==> src/rtl/prince_iter_ctrl.sv <==
// prince_iter_ctrl: iterative PRINCE encrypt/decrypt sequencer. One forward round, the
// middle stage and one inverse round are reused; a block takes 12 edges from accept to out_valid.
module prince_iter_ctrl #(
    parameter logic [63:0] ALPHA     = 64'hc0ac29b7c97c50dd,
    parameter bit          LATCH_KEY = 1'b1
) (
    input  logic         clk,
    input  logic         rst_n,
    input  logic         in_valid,
    output logic         in_ready,
    input  logic         decrypt,
    input  logic [127:0] key,
    input  logic [63:0]  data_in,
    output logic         out_valid,
    input  logic         out_ready,
    output logic [63:0]  data_out,
    output logic         busy,
    output logic [2:0]   dbg_state
);
    // Handshake: a transfer occurs on a rising edge where valid and ready are both high;
    // valid never waits on ready and ready never depends combinationally on valid.

    typedef enum logic [2:0] {
        IDLE = 3'd0, FWD = 3'd1, MID = 3'd2, INV = 3'd3, FIN = 3'd4, OUT = 3'd5
    } state_t;

    // Nibble v of the table sits at bits [4v +: 4].
    localparam logic [63:0] SBOX     = 64'h4d5e087619ca23fb;
    localparam logic [63:0] SBOX_INV = 64'h1ce5046a98df237b;

    state_t      state, state_next;
    logic [3:0]  rnd;
    logic [63:0] st_reg;
    logic [63:0] kc_q, kw_out_q;
    logic [63:0] k0, k1, k0p;
    logic [63:0] kw_in_live, kw_out_live, kc_live;
    logic [63:0] kc, kw_out;
    logic [63:0] rc_cur, sm, fwd_out, mid_out, inv_out;
    logic        rnd_upset;

    function automatic logic [63:0] rc(input logic [3:0] i);
        case (i)
            4'd1:    rc = 64'h13198a2e03707344;
            4'd2:    rc = 64'ha4093822299f31d0;
            4'd3:    rc = 64'h082efa98ec4e6c89;
            4'd4:    rc = 64'h452821e638d01377;
            4'd5:    rc = 64'hbe5466cf34e90c6c;
            4'd6:    rc = 64'h7ef84f78fd955cb1;
            4'd7:    rc = 64'h85840851f1ac43aa;
            4'd8:    rc = 64'hc882d32f25323c54;
            4'd9:    rc = 64'h64a51195e0e3610d;
            4'd10:   rc = 64'hd3b5a399ca0c2399;
            4'd11:   rc = 64'hc0ac29b7c97c50dd;
            default: rc = 64'h0;
        endcase
    endfunction

    function automatic logic [63:0] sub_nibbles(input logic [63:0] x, input logic [63:0] tbl);
        logic [63:0] y;
        for (int n = 0; n < 16; n++) y[4*n +: 4] = tbl[{x[4*n +: 4], 2'b00} +: 4];
        return y;
    endfunction

    // M' is block-diagonal over 16-bit chunks: M0-hat on the outer chunks, M1-hat inside.
    function automatic logic [63:0] m_prime(input logic [63:0] x);
        logic [63:0] y;
        logic        acc;
        int          off;
        y = '0;
        for (int ch = 0; ch < 4; ch++) begin
            off = (ch == 0 || ch == 3) ? 1 : 0;
            for (int j = 0; j < 4; j++) begin
                for (int b = 0; b < 4; b++) begin
                    acc = 1'b0;
                    for (int i = 0; i < 4; i++)
                        if (((i + j + off) % 4) != b) acc = acc ^ x[16*ch + 4*i + b];
                    y[16*ch + 4*j + b] = acc;
                end
            end
        end
        return y;
    endfunction

    // Nibble p = 4*col + row counted from the MSB; row r rotates left by r columns.
    function automatic logic [63:0] shift_rows(input logic [63:0] x, input logic inv);
        logic [63:0] y;
        int          src;
        y = '0;
        for (int c = 0; c < 4; c++) begin
            for (int r = 0; r < 4; r++) begin
                src = inv ? 4*((c + 4 - r) % 4) + r : 4*((c + r) % 4) + r;
                y[63 - 4*(4*c + r) -: 4] = x[63 - 4*src -: 4];
            end
        end
        return y;
    endfunction

    assign k0          = key[127:64];
    assign k1          = key[63:0];
    assign k0p         = {k0[0], k0[63:1]} ^ {63'b0, k0[63]};
    assign kw_in_live  = decrypt ? k0p : k0;
    assign kw_out_live = decrypt ? k0 : k0p;
    assign kc_live     = decrypt ? (k1 ^ ALPHA) : k1;
    assign kc          = LATCH_KEY ? kc_q : kc_live;
    assign kw_out      = LATCH_KEY ? kw_out_q : kw_out_live;

    assign rc_cur  = rc(rnd);
    assign sm      = m_prime(sub_nibbles(st_reg, SBOX));
    assign fwd_out = shift_rows(sm, 1'b0) ^ rc_cur ^ kc;
    assign mid_out = sub_nibbles(sm, SBOX_INV);
    assign inv_out = sub_nibbles(m_prime(shift_rows(st_reg ^ rc_cur ^ kc, 1'b1)), SBOX_INV);

    assign rnd_upset = (rnd > 4'd11);

    always_ff @(posedge clk or negedge rst_n) begin
        if (!rst_n) state <= IDLE;
        else        state <= state_next;
    end

    always_comb begin
        state_next = state;
        if (rnd_upset) begin
            state_next = IDLE;
        end else begin
            case (state)
                IDLE:    if (in_valid) state_next = FWD;
                FWD:     if (rnd == 4'd5) state_next = MID;
                MID:     state_next = INV;
                INV:     if (rnd == 4'd10) state_next = FIN;
                FIN:     state_next = OUT;
                OUT:     if (out_ready) state_next = IDLE;
                default: state_next = IDLE;
            endcase
        end
    end

    always_comb begin
        in_ready  = 1'b0;
        busy      = 1'b1;
        out_valid = 1'b0;
        case (state)
            IDLE: begin
                in_ready = 1'b1;
                busy     = 1'b0;
            end
            OUT:     out_valid = 1'b1;
            default: ;
        endcase
    end

    assign dbg_state = state;

    always_ff @(posedge clk or negedge rst_n) begin
        if (!rst_n) begin
            st_reg   <= '0;
            rnd      <= '0;
            data_out <= '0;
            kc_q     <= '0;
            kw_out_q <= '0;
        end else if (rnd_upset) begin
            rnd <= '0;
        end else begin
            case (state)
                IDLE: if (in_valid) begin
                    st_reg   <= data_in ^ kw_in_live ^ kc_live ^ rc(4'd0);
                    rnd      <= 4'd1;
                    kc_q     <= kc_live;
                    kw_out_q <= kw_out_live;
                end
                FWD: begin
                    st_reg <= fwd_out;
                    rnd    <= rnd + 4'd1;
                end
                MID: begin
                    st_reg <= mid_out;
                    rnd    <= 4'd6;
                end
                INV: begin
                    st_reg <= inv_out;
                    rnd    <= rnd + 4'd1;
                end
                FIN:     data_out <= st_reg ^ kc ^ rc(4'd11) ^ kw_out;
                OUT:     if (out_ready) rnd <= '0;
                default: ;
            endcase
        end
    end
endmodule
==> config.mk <==
export PLATFORM = asap7
export DESIGN_NAME = prince_iter_ctrl
export DESIGN_NICKNAME = d
export VERILOG_FILES = /design/src/rtl/prince_iter_ctrl.sv
export SDC_FILE = /design/constraint.sdc
export NUM_CORES = 1
export LEC_CHECK = 0
export ABC_AREA = 1
export BUFFER_PORTS_ARGS = -buffer_cell BUFx2_ASAP7_75t_R
export CORE_MARGIN = 1
export CORE_UTILIZATION = 57
export CORNER = TC
export CTS_BUF_LIST = BUFx4_ASAP7_75t_R BUFx8_ASAP7_75t_R
export CTS_CLUSTER_SIZE = 28
export DETAILED_ROUTE_END_ITERATION = 6
export PLACE_DENSITY = 0.81
export SLEW_MARGIN = 20
export SYNTH_ARGS = -nofsm -noshare
export SYNTH_HDL_FRONTEND = slang
export SYNTH_SLANG_ARGS = --single-unit
==> constraint.sdc <==
# times in ps, capacitances in fF
create_clock -name clk -period 445 [get_ports clk]
set_clock_uncertainty 10 [all_clocks]
set_input_delay 111.25 -clock clk [delete_from_list [all_inputs] [get_ports clk]]
set_output_delay 111.25 -clock clk [all_outputs]
set_load 5 [all_outputs]
==> summary.md, run 1 <==
| Metric | Value |
|---|---|
| Status | complete, but fails checks |
| Failing checks | setup timing |
| Area of the multi-input gates | 304.1 sq um |
| Count of pins over their slew limit | 0 |
| Worst-Skew Late Latency | 86 ps |
| Drt pass-1 iters | 4 |
| Synth top area cells | DFFASRHQNx1 23%, XOR2x2 16%, AO21x1 10% |
| Bufs on Longest Clock Path | 3 |
| Pre-CTS WS | -8.116 ps |
| M4 wire length | 1836 um |
| Endpoints failing setup | 13 |
| Layout Utilization | 65.18% |
| Io pins | 267 |
| Final WS setup | -12.55 ps |
| DRC Markers | 0 |
| Synth cell types | 37 |
| WP data required | 498 ps |
| Post-synth top cells | 494 x AO21x1, 435 x XOR2x2, 432 x NOR2x1 |
| Syn Area/Cell | 0.1262 sq um |
| Rows | 101 |
| Crit Path Class | reg2reg |
| Wire length on M3 | 5837 um |
| Total Routed Length | 11950 um |
| Full die area | 861.9 sq um |
| Final net count | 4197 |
| Crit path max fanout | 82 |
| Crit path DAT | 510 ps |
| Post-route insts no fill | 4276 |
| Worst hold path type | in2async |
| DR WL/cell | 2.794 um |
| Hpwl dp | 9511 um |
| Tcrit/Tclk final | 102.8% |
| Initial Util | 57.26% |
| Ys flop type | DFFASRHQNx1 |
| Die outline height | 29.36 um |
| M2 wire length | 3740 um |
| Slew HR | 19.67% |
| Via/cell ratio | 7.788 |
| Total track usage | 16.12% |
| Clk sink count | 263 |
| Max Cap Viol | 0 |
| Crit start category | register |
| Antenna-violating nets left | 0 |
| PortBufs | 266 |
| Mapped cell area | 426.6 sq um |
| FF+latch count, synth | 263 |
| Starting DRT DRC Count | 780 |
| Number of diodes | 0 |
| WHS | 19.18 ps |
| Reg area | 99.70 sq um |
| Yosys warning count | 1 |
| Cell count after synthesis | 3382 |
| CTS tree | done |
| Width of the die | 29.36 um |
| Clock Tree Root | BUFx8 |
| Final GP Congestion | 0.6582 |
| Sequential share of the synthesized area | 23.37% |
| Min cycle time layout | 457.6 ps |
| Max Clock Freq | 2.186 GHz |
| Grt ovf | 0 |
| # H-tree levels | 2 |
| CP Capture Type | register |
| Most frequent cell after synthesis | AO21x1 |
| Number of global-route vias before repair | 29000 |
| Share of cells above drive strength 1 | 36.07% |
| Slew @ Worst Pin | 257.1 ps |
| Clk slew on worst S/H paths | 16 ps |
| Synth area leader | DFFASRHQNx1 |
| Number of CTS-inserted buffers | 35 |
| Largest net degree at the start of global routing | 121 |
| RSZ-0062 raised after global routing | true |
| Number of fill cells in the layout | 3899 |
| Synth top area share | 23.37% |
| Vias | 33300 |
| # hold bufs at CTS | 0 |
| P&R area growth vs syn | 13.83% |
| Max layer used | M6 |
| Core box area | 745.1 sq um |
| Fin. Hold Viols | 0 |
| FFs w/ async S/R, synth | 100.0% |
| Inst Count DP | 4163 |
| First-pass GRT wire length | 17060 um |
==> metal layers <==
metal / up-vias / GRT usage (%)
M3: 2822 / 33.14
M1: 11930 / -
M4: 384 / 5.482
M7: - / 0
M6: 0 / 0
M5: 4 / 4.216
M2: 18160 / 35.96
==> cell families after synthesis <==
family          Yosys count  synth area share [%]
compound gates         1116                 27.07
xor+xnor                656                 24.66
fa+ha+maj                 1               0.03076
buf+inv                 451                 5.851
flops                   263                 23.37
other cells               1               0.01025
simple gates            894                 19.01
==> cell type report <==
class,count,area share (%)
flip-flops and latches,263,20.53
clock inverters,7,0.1051
tie cells,263,2.369
well taps,253,1.519
multi-input cells,2668,62.61
inverters,300,2.759
repair buffers,469,8.391
clock buffers,53,1.714
==> placed cells by master, fill, tap and decap left out, drive strengths merged <==
master,Yosys,final
AND2,105,105
AND3,24,24
AND4,1,1
AO21,494,494
AO22,5,5
AO221,1,1
AO32,3,3
AOI21,241,241
AOI211,5,5
AOI22,19,19
BUF,151,522
DFFASRHQN,263,263
INV,300,307
MAJ,1,1
NAND2,275,275
NAND3,27,27
NOR2,435,435
NOR3,7,7
OA21,105,105
OA211,4,4
OAI21,229,229
OAI22,10,10
OR2,1,1
OR3,19,19
TIEHI,1,263
XNOR2,220,220
XOR2,436,437
==> what timing repair did <==
item,CTS,global route
pin swaps,1,34
gates resized for setup,3,49
setup buffers,1,47
setup endpoints to repair,13,45
gates cloned,0,4
==> stage by stage <==
step | setup TNS (ps) | cell area [sq um]
6_report | -28.38 | 485.7
5_1_grt | -176.6 | 485.7
4_1_cts | 0 | 477.9
3_5_place_dp | -60.16 | 468.8
3_3_place_gp | -23.20 | 468.8
2_1_floorplan | 0 | 438.1
==> critical path: stages (launching register included) <==
cell	delay (ps)
DFFASRHQNx1	81
BUFx10	38
NOR2x2	16
BUFx3	26
NOR2x1	16
AND2x4	26
BUFx24	32
OA21x2	55
OA21x2	18
OA21x2	20
AOI21x1	12
==> worst paths after layout <==
path                            startpoint         end  slack [ps]  cells past startpoint
min in group clk                   key[13]      kc[13]          38                      2
worst max register to register      rnd[2]  st_reg[15]         -13                     10
worst max-delay path                rnd[2]  st_reg[15]         -13                     10
worst min register to register  st_reg[42]  st_reg[42]          60                      1
max in group asynchronous            rst_n       kc[4]         216                      3
worst min-delay path                 rst_n  kw_out[44]          19                      1
Power of run 1 is not shown: default switching activity piles up to over one toggle a cycle in this logic, so the estimate is an artifact.
==> run 2, diff against run 1 <==
- ABC_AREA: 1 -> unset
- CTS_BUF_LIST: BUFx4_ASAP7_75t_R BUFx8_ASAP7_75t_R -> BUFx4_ASAP7_75t_R
==> run 2 against run 1 <==
  * The run still ends with setup timing unresolved
  * Global-route usage up 0.65 points
  * Final cell count down 9.4%
  * Synthesized cell count down 11%
  * Utilization down 0.48 points
  * Die area down 3.1%
  * Maximum frequency up 2.2%
  * Count of clock-buffer cells in the layout up 14
  * Largest cell class unchanged
  * Wire length up 1.0%
==> summary.md, run 2 <==
| Metric | Value |
|---|---|
| Most frequent cells in the layout | 496 x XNOR2x2, 293 x AO21x1, 265 x BUFx2 (was 492 x AO21x1, 435 x XOR2x2, 422 x NOR2x1) |
| Crit start category | register (unchanged) |
| Worst-Skew Late Latency | 108 ps (was 86 ps) |
| R2R setup slack | -3 ps (was -13 ps) |
| FFs w/ async S/R, synth | 100.0% (unchanged) |
| WP data required | 523 ps (was 498 ps) |
| Starting DRT DRC Count | 1035 (was 780) |
| Wire length on M3 | 5428 um (was 5837 um) |
| Tcrit/Tclk final | 100.6% (was 102.8%) |
| CP top delay family | XOR/XNOR gates (was compound AO/OA/AOI/OAI gates) |
| Core box area | 717.4 sq um (was 745.1 sq um) |
| Width of the die | 28.91 um (was 29.36 um) |
| Crit Path Class | reg2reg (unchanged) |
| Synth cell types | 48 (was 37) |
| Final GP Congestion | 0.7006 (was 0.6582) |
| Layout Utilization | 64.70% (was 65.18%) |
| First-pass GRT wire length | 16870 um (was 17060 um) |
| Hold EP | kc[61] |
| Hpwl dp | 9699 um (was 9511 um) |
| Max Clock Freq | 2.235 GHz (was 2.186 GHz) |
| Share of cells above drive strength 1 | 48.72% (was 36.07%) |
| Io pins | 267 (unchanged) |
| Rows | 99 (was 101) |
| Slew @ Worst Pin | 220.2 ps (was 257.1 ps) |
| Mapped cell area | 412.7 sq um (was 426.6 sq um) |
| Fin. Hold Viols | 0 (unchanged) |
| Number of diodes | 0 (unchanged) |
| R2R Path Start | rnd[0] (was rnd[2]) |
| Endpoints failing setup | 3 (was 13) |
| CTS tree | done (unchanged) |
| DR WL/cell | 3.115 um (was 2.794 um) |
| Synth top area share | 24.16% (was 23.37%) |
| RSZ-0062 raised after global routing | true (unchanged) |
| Drt pass-1 iters | 5 (was 4) |
| Crit path DAT | 525 ps (was 510 ps) |
| Vias | 32270 (was 33300) |
| Worst hold path type | in2reg (was in2async) |
| Critical-path top delay cell | DFFASRHQNx1 (unchanged) |
| Status | complete, but fails checks (unchanged) |
| Placed inst area | 452.1 sq um (was 468.8 sq um) |
| CP peak stage delay | 71 ps (was 81 ps) |
| Top cell by count, worst path | XNOR2x2 (was OA21x2) |
| Syn Area/Cell | 0.1372 sq um (was 0.1262 sq um) |
| Final net count | 3790 (was 4197) |
| Die outline height | 28.91 um (was 29.36 um) |
| Antenna-violating nets left | 0 (unchanged) |
| PortBufs | 266 (unchanged) |
| Clk sink count | 263 (unchanged) |
| Cell count after synthesis | 3008 (was 3382) |
| Slew HR | 31.18% (was 19.67%) |
| Clk slew on worst S/H paths | 20 ps (was 16 ps) |
| Grt ovf | 0 (unchanged) |
| Worst path bufs/invs | 2 (was 3) |
| Number of global-route vias before repair | 27100 (was 29000) |
| M4 wire length | 2425 um (was 1836 um) |
| Clock Tree Root | BUFx4 (was BUFx8) |
| Synth area leader | DFFASRHQNx1 (unchanged) |
| Min cycle time layout | 447.5 ps (was 457.6 ps) |
| Initial Util | 57.52% (was 57.26%) |
| R2r worst-path depth | 11 (was 10) |
| P&R area growth vs syn | 12.47% (was 13.83%) |
| M2 wire length | 3706 um (was 3740 um) |
| Hold path depth | 2 |
| Final WS setup | -2.500 ps (was -12.55 ps) |
| FF+latch count, synth | 263 (unchanged) |
| Most common library cell in the layout ignoring fill and taps | XNOR2x2 (was AO21x1) |
| # H-tree levels | 2 (unchanged) |
| Post-synth top cells | 496 x XNOR2x2, 293 x AO21x1, 263 x DFFASRHQNx1 (was 494 x AO21x1, 435 x XOR2x2, 432 x NOR2x1) |
| CP Capture Type | register (unchanged) |
| DRC Markers | 0 (unchanged) |
| Total Routed Length | 12070 um (was 11950 um) |
| Crit path max fanout | 12 (was 82) |
| Largest net degree at the start of global routing | 93 (was 121) |
| Ys flop type | DFFASRHQNx1 (unchanged) |
| Bufs on Longest Clock Path | 3 (unchanged) |
| Post-route cell area | 464.1 sq um (was 485.7 sq um) |
| Yosys warning count | 1 (unchanged) |
| Pre-CTS WS | -2.170 ps (was -8.116 ps) |
| Synth top area cells | DFFASRHQNx1 24%, XNOR2x2 19%, XOR2x2 9.4% (was DFFASRHQNx1 23%, XOR2x2 16%, AO21x1 10%) |
| Max Cap Viol | 0 (unchanged) |
| Sequential share of the synthesized area | 24.16% (was 23.37%) |
| Full die area | 835.6 sq um (was 861.9 sq um) |
| Worst r2r dst | st_reg[56] (was st_reg[15]) |
| Hold path startpoint | key[61] |
| Via/cell ratio | 8.326 (was 7.788) |
| Failing checks | setup timing (unchanged) |
| Total track usage | 16.77% (was 16.12%) |
| Number of CTS-inserted buffers | 49 (was 35) |
| Most frequent cell after synthesis | XNOR2x2 (was AO21x1) |
| Count of pins over their slew limit | 0 (unchanged) |
| Critical Path, Cell by Cell | BUFx6f > BUFx3 > NAND2x1 > AND3x1 > AOI211x1 > XNOR2x2 > XNOR2x1 > XNOR2x2 > XNOR2x2 > AO32x1 > OA21x2 (was BUFx10 > NOR2x2 > BUFx3 > NOR2x1 > AND2x4 > BUFx24 > OA21x2 > OA21x2 > OA21x2 > AOI21x1) |
-- run 2: layout make-up --
cell class,instances,area (sq um)
timing repair buffer,463,39.06
fill,3709,253.2
sequential,263,99.70
tie,263,11.50
multi-input combinational,2371,290.6
inverter,182,8.092
clock buffer,67,6.838
clock inverter,18,1.137
tap,248,7.232
-- run 2: metal layers --
layer	share of wire, %	vias up	track usage (%)
M7	0.041	-	0
M6	0.15	4	0
M5	4.0	27	4.118
M4	20	437	8.738
M3	45	3128	31.37
M2	31	17550	38.63
M1	-	11120	-
-- run 2: how the worst max path moves through the flow --
stage,to,slack [ps],from,cells past startpoint
2_1_floorplan,st_reg[49],4,rnd[3],11
3_3_place_gp,st_reg[53],3,rnd[1],10
3_5_place_dp,st_reg[53],-2,rnd[1],10
4_1_cts,st_reg[29],2,rnd[3],11
5_1_grt,st_reg[56],-5,rnd[0],11
6_report,st_reg[56],-3,rnd[0],11
-- run 2: kinds of logic (layout without fill, tap and decap cells) --
group	after synthesis	after routing	share of synthesized area, %
compound gates	979	979	26.66
xor+xnor	764	766	29.79
fa+ha+maj	4	4	0.1272
buf+inv	375	730	5.625
flops	263	263	24.16
other cells	1	263	0.01060
simple gates	622	622	13.63
-- run 2: what timing repair did --
action	CTS	global route
setup endpoints to repair	7	30
gates cloned	0	4
resized for setup	2	16
hold endpoints to repair	0	4
pin swaps	0	22
hold buffers	0	1
setup buffers	6	23
-- run 2: per-stage QoR --
step                      setup TNS [ps]  instances  hold WS (ps)
final                             -4.406       3875         14.56
after global placement                 0       3756         49.56
after floorplan                        0       3270         48.11
after global routing              -20.14       3875         6.998
after CTS                              0       3847         5.114
after detailed placement          -2.170       3756         50.20
Power of run 2 is left out for the same reason.
==> run 3, diff against run 2 <==
- CORE_UTILIZATION: 57 -> 38
- PLACE_DENSITY: 0.81 -> unset
==> run 3 against run 2 <==
  * The run still ends with setup timing unresolved
  * Sequential cell count unchanged
  * Final cell count is 2.9% higher
  * Worst hold slack worse by 0.46 ps
  * Non-clock buffer count increased by 57
  * Sequential share of layout area shrank 0.33 points
  * Cell area up 1.5%
  * Maximum frequency increased by 0.17%
  * Die area is 46% higher
  * Global-route usage fell by 4.0 points
  * Register-to-register slack barely moved
  * First-iteration DRC count fell by 29%
  * Utilization decreased by 21 points
  * Critical endpoint is now st_reg[49]
==> summary.md, run 3 (synthesis results as in run 2) <==
| Metric | Value |
|---|---|
| Status | complete, but fails checks (unchanged) |
| Failing checks | setup timing (unchanged) |
| Endpoints failing setup | 5 (was 3) |
| RSZ-0062 raised after global routing | true (unchanged) |
| Drt pass-1 iters | 7 (was 5) |
| Via/cell ratio | 8.152 (was 8.326) |
| Most common library cell in the layout ignoring fill and taps | XNOR2x2 (unchanged) |
| Number of CTS-inserted buffers | 53 (was 49) |
| # H-tree levels | 2 (unchanged) |
| Tcrit/Tclk final | 100.4% (was 100.6%) |
| First-pass GRT wire length | 18470 um (was 16870 um) |
| Worst-Skew Late Latency | 109 ps (was 108 ps) |
| PortBufs | 266 (unchanged) |
| Crit Path Class | reg2reg (unchanged) |
| CP Capture Type | register (unchanged) |
| Final GP Congestion | 0.6507 (was 0.7006) |
| Number of global-route vias before repair | 26870 (was 27100) |
| Fin Setup TNS | -4.542 ps (was -4.406 ps) |
| Layout Utilization | 43.87% (was 64.70%) |
| Io pins | 267 (unchanged) |
| Total track usage | 12.80% (was 16.77%) |
| Worst hold path type | in2async (was in2reg) |
| Crit path max fanout | 18 (was 12) |
| Max Clock Freq | 2.239 GHz (was 2.235 GHz) |
| Max Cap Viol | 0 (unchanged) |
| Crit start category | register (unchanged) |
| Core box area | 1074 sq um (was 717.4 sq um) |
| Number of fill cells in the layout | 5539 (was 3709) |
| Slew @ Worst Pin | 245.0 ps (was 220.2 ps) |
| Clock Tree Root | BUFx4 (unchanged) |
| Rows | 121 (was 99) |
| Pre-CTS WS | 3.155 ps (was -2.170 ps) |
| WP data required | 519 ps (was 523 ps) |
| Initial Util | 38.41% (was 57.52%) |
| Largest net degree at the start of global routing | 113 (was 93) |
| Slew HR | 23.45% (was 31.18%) |
| Die outline height | 34.95 um (was 28.91 um) |
| Bufs on Longest Clock Path | 3 (unchanged) |
| DR WL/cell | 3.384 um (was 3.115 um) |
| Final net count | 3849 (was 3790) |
| Number of diodes | 0 (unchanged) |
| Grt ovf | 0 (unchanged) |
| Count of pins over their slew limit | 0 (unchanged) |
| Full die area | 1222 sq um (was 835.6 sq um) |
| CTS tree | done (unchanged) |
| Hpwl dp | 10950 um (was 9699 um) |
| Most frequent cells in the layout | 496 x XNOR2x2, 293 x AO21x1, 267 x BUFx2 (was 496 x XNOR2x2, 293 x AO21x1, 265 x BUFx2) |
| Share of cells above drive strength 1 | 49.46% (was 48.72%) |
| Width of the die | 34.95 um (was 28.91 um) |
| Min cycle time layout | 446.7 ps (was 447.5 ps) |
| Fin. Hold Viols | 0 (unchanged) |
| DRC Markers | 0 (unchanged) |
| Crit path DAT | 521 ps (was 525 ps) |
| Total Routed Length | 13500 um (was 12070 um) |
| Vias | 32520 (was 32270) |
| Clk slew on worst S/H paths | 20 ps (about the same) |
| Clk sink count | 263 (unchanged) |
| Starting DRT DRC Count | 732 (was 1035) |
| Antenna-violating nets left | 0 (unchanged) |
| P&R area growth vs syn | 14.20% (was 12.47%) |
| Final WS setup | -1.723 ps (was -2.500 ps) |
run 3: final cells by class:
| cell class | instances | area [sq um] | area share (%) |
|---|---|---|---|
| Timing Repair Buffer | 520 | 44.85 | 9.516 |
| Clock inverter | 17 | 1.050 | 0.2227 |
| Tie cell | 263 | 11.50 | 2.441 |
| Multi-Input combinational cell | 2369 | 289.9 | 61.51 |
| Inverter | 182 | 8.106 | 1.720 |
| Sequential cell | 263 | 99.70 | 21.15 |
| Clock buffer | 72 | 7.348 | 1.559 |
| Tap cell | 303 | 8.835 | 1.875 |
run 3: path summary, 6_finish.rpt:
kind / startpoint / end / slack (ps) / depth (start not counted)
min in group clk: key[59] / kc[59] / 16 / 2
setup reg to reg: rnd[1] / st_reg[49] / -2 / 10
setup / recovery: rnd[1] / st_reg[49] / -2 / 10
hold / removal: rst_n / data_out[46] / 14 / 2
max in group asynchronous: rst_n / st_reg[5] / 284 / 3
hold reg to reg: kw_out[45] / kw_out[45] / 50 / 1
run 3: repair_timing:
item / in CTS / in global routing
resized for setup: 2 / 12
hold buffers: 0 / 1
setup buffers: 7 / 19
hold endpoints to repair: 0 / 30
pin swaps: 7 / 12
cloned: 2 / 0
setup endpoints to repair: 11 / 45
run 3: per-stage QoR:
| step | std cells | instance area, sq um | hold WS [ps] |
|---|---|---|---|
| floorplan | 3270 | 424.1 | 48.11 |
| CTS | 3968 | 468.6 | 1.835 |
| detailed placement | 3870 | 459.3 | 50.34 |
| global placement | 3870 | 459.3 | 49.73 |
| finish | 3989 | 471.3 | 14.10 |
| global route | 3989 | 471.3 | 2.966 |
run 3: critical path: stages (launching register included):
cell and delay (ps):
DFFASRHQNx1 61, BUFx6f 30, XOR2x2 46, AND3x1 46
NOR2x1 24, XOR2x2 40, XOR2x2 30, XOR2x2 41
XNOR2x2 37, OR3x1 33, AOI22x1 16
run 3: per-layer routing:
metal	track usage [%]	wire length, um	part of all wire (%)
M5	2.726	443	3.3
M7	0	0	0
M2	30.55	5092	38
M6	0	1	0.0074
M3	24.95	6281	47
M4	4.468	1677	12
Power of run 3 is left out for the same reason.
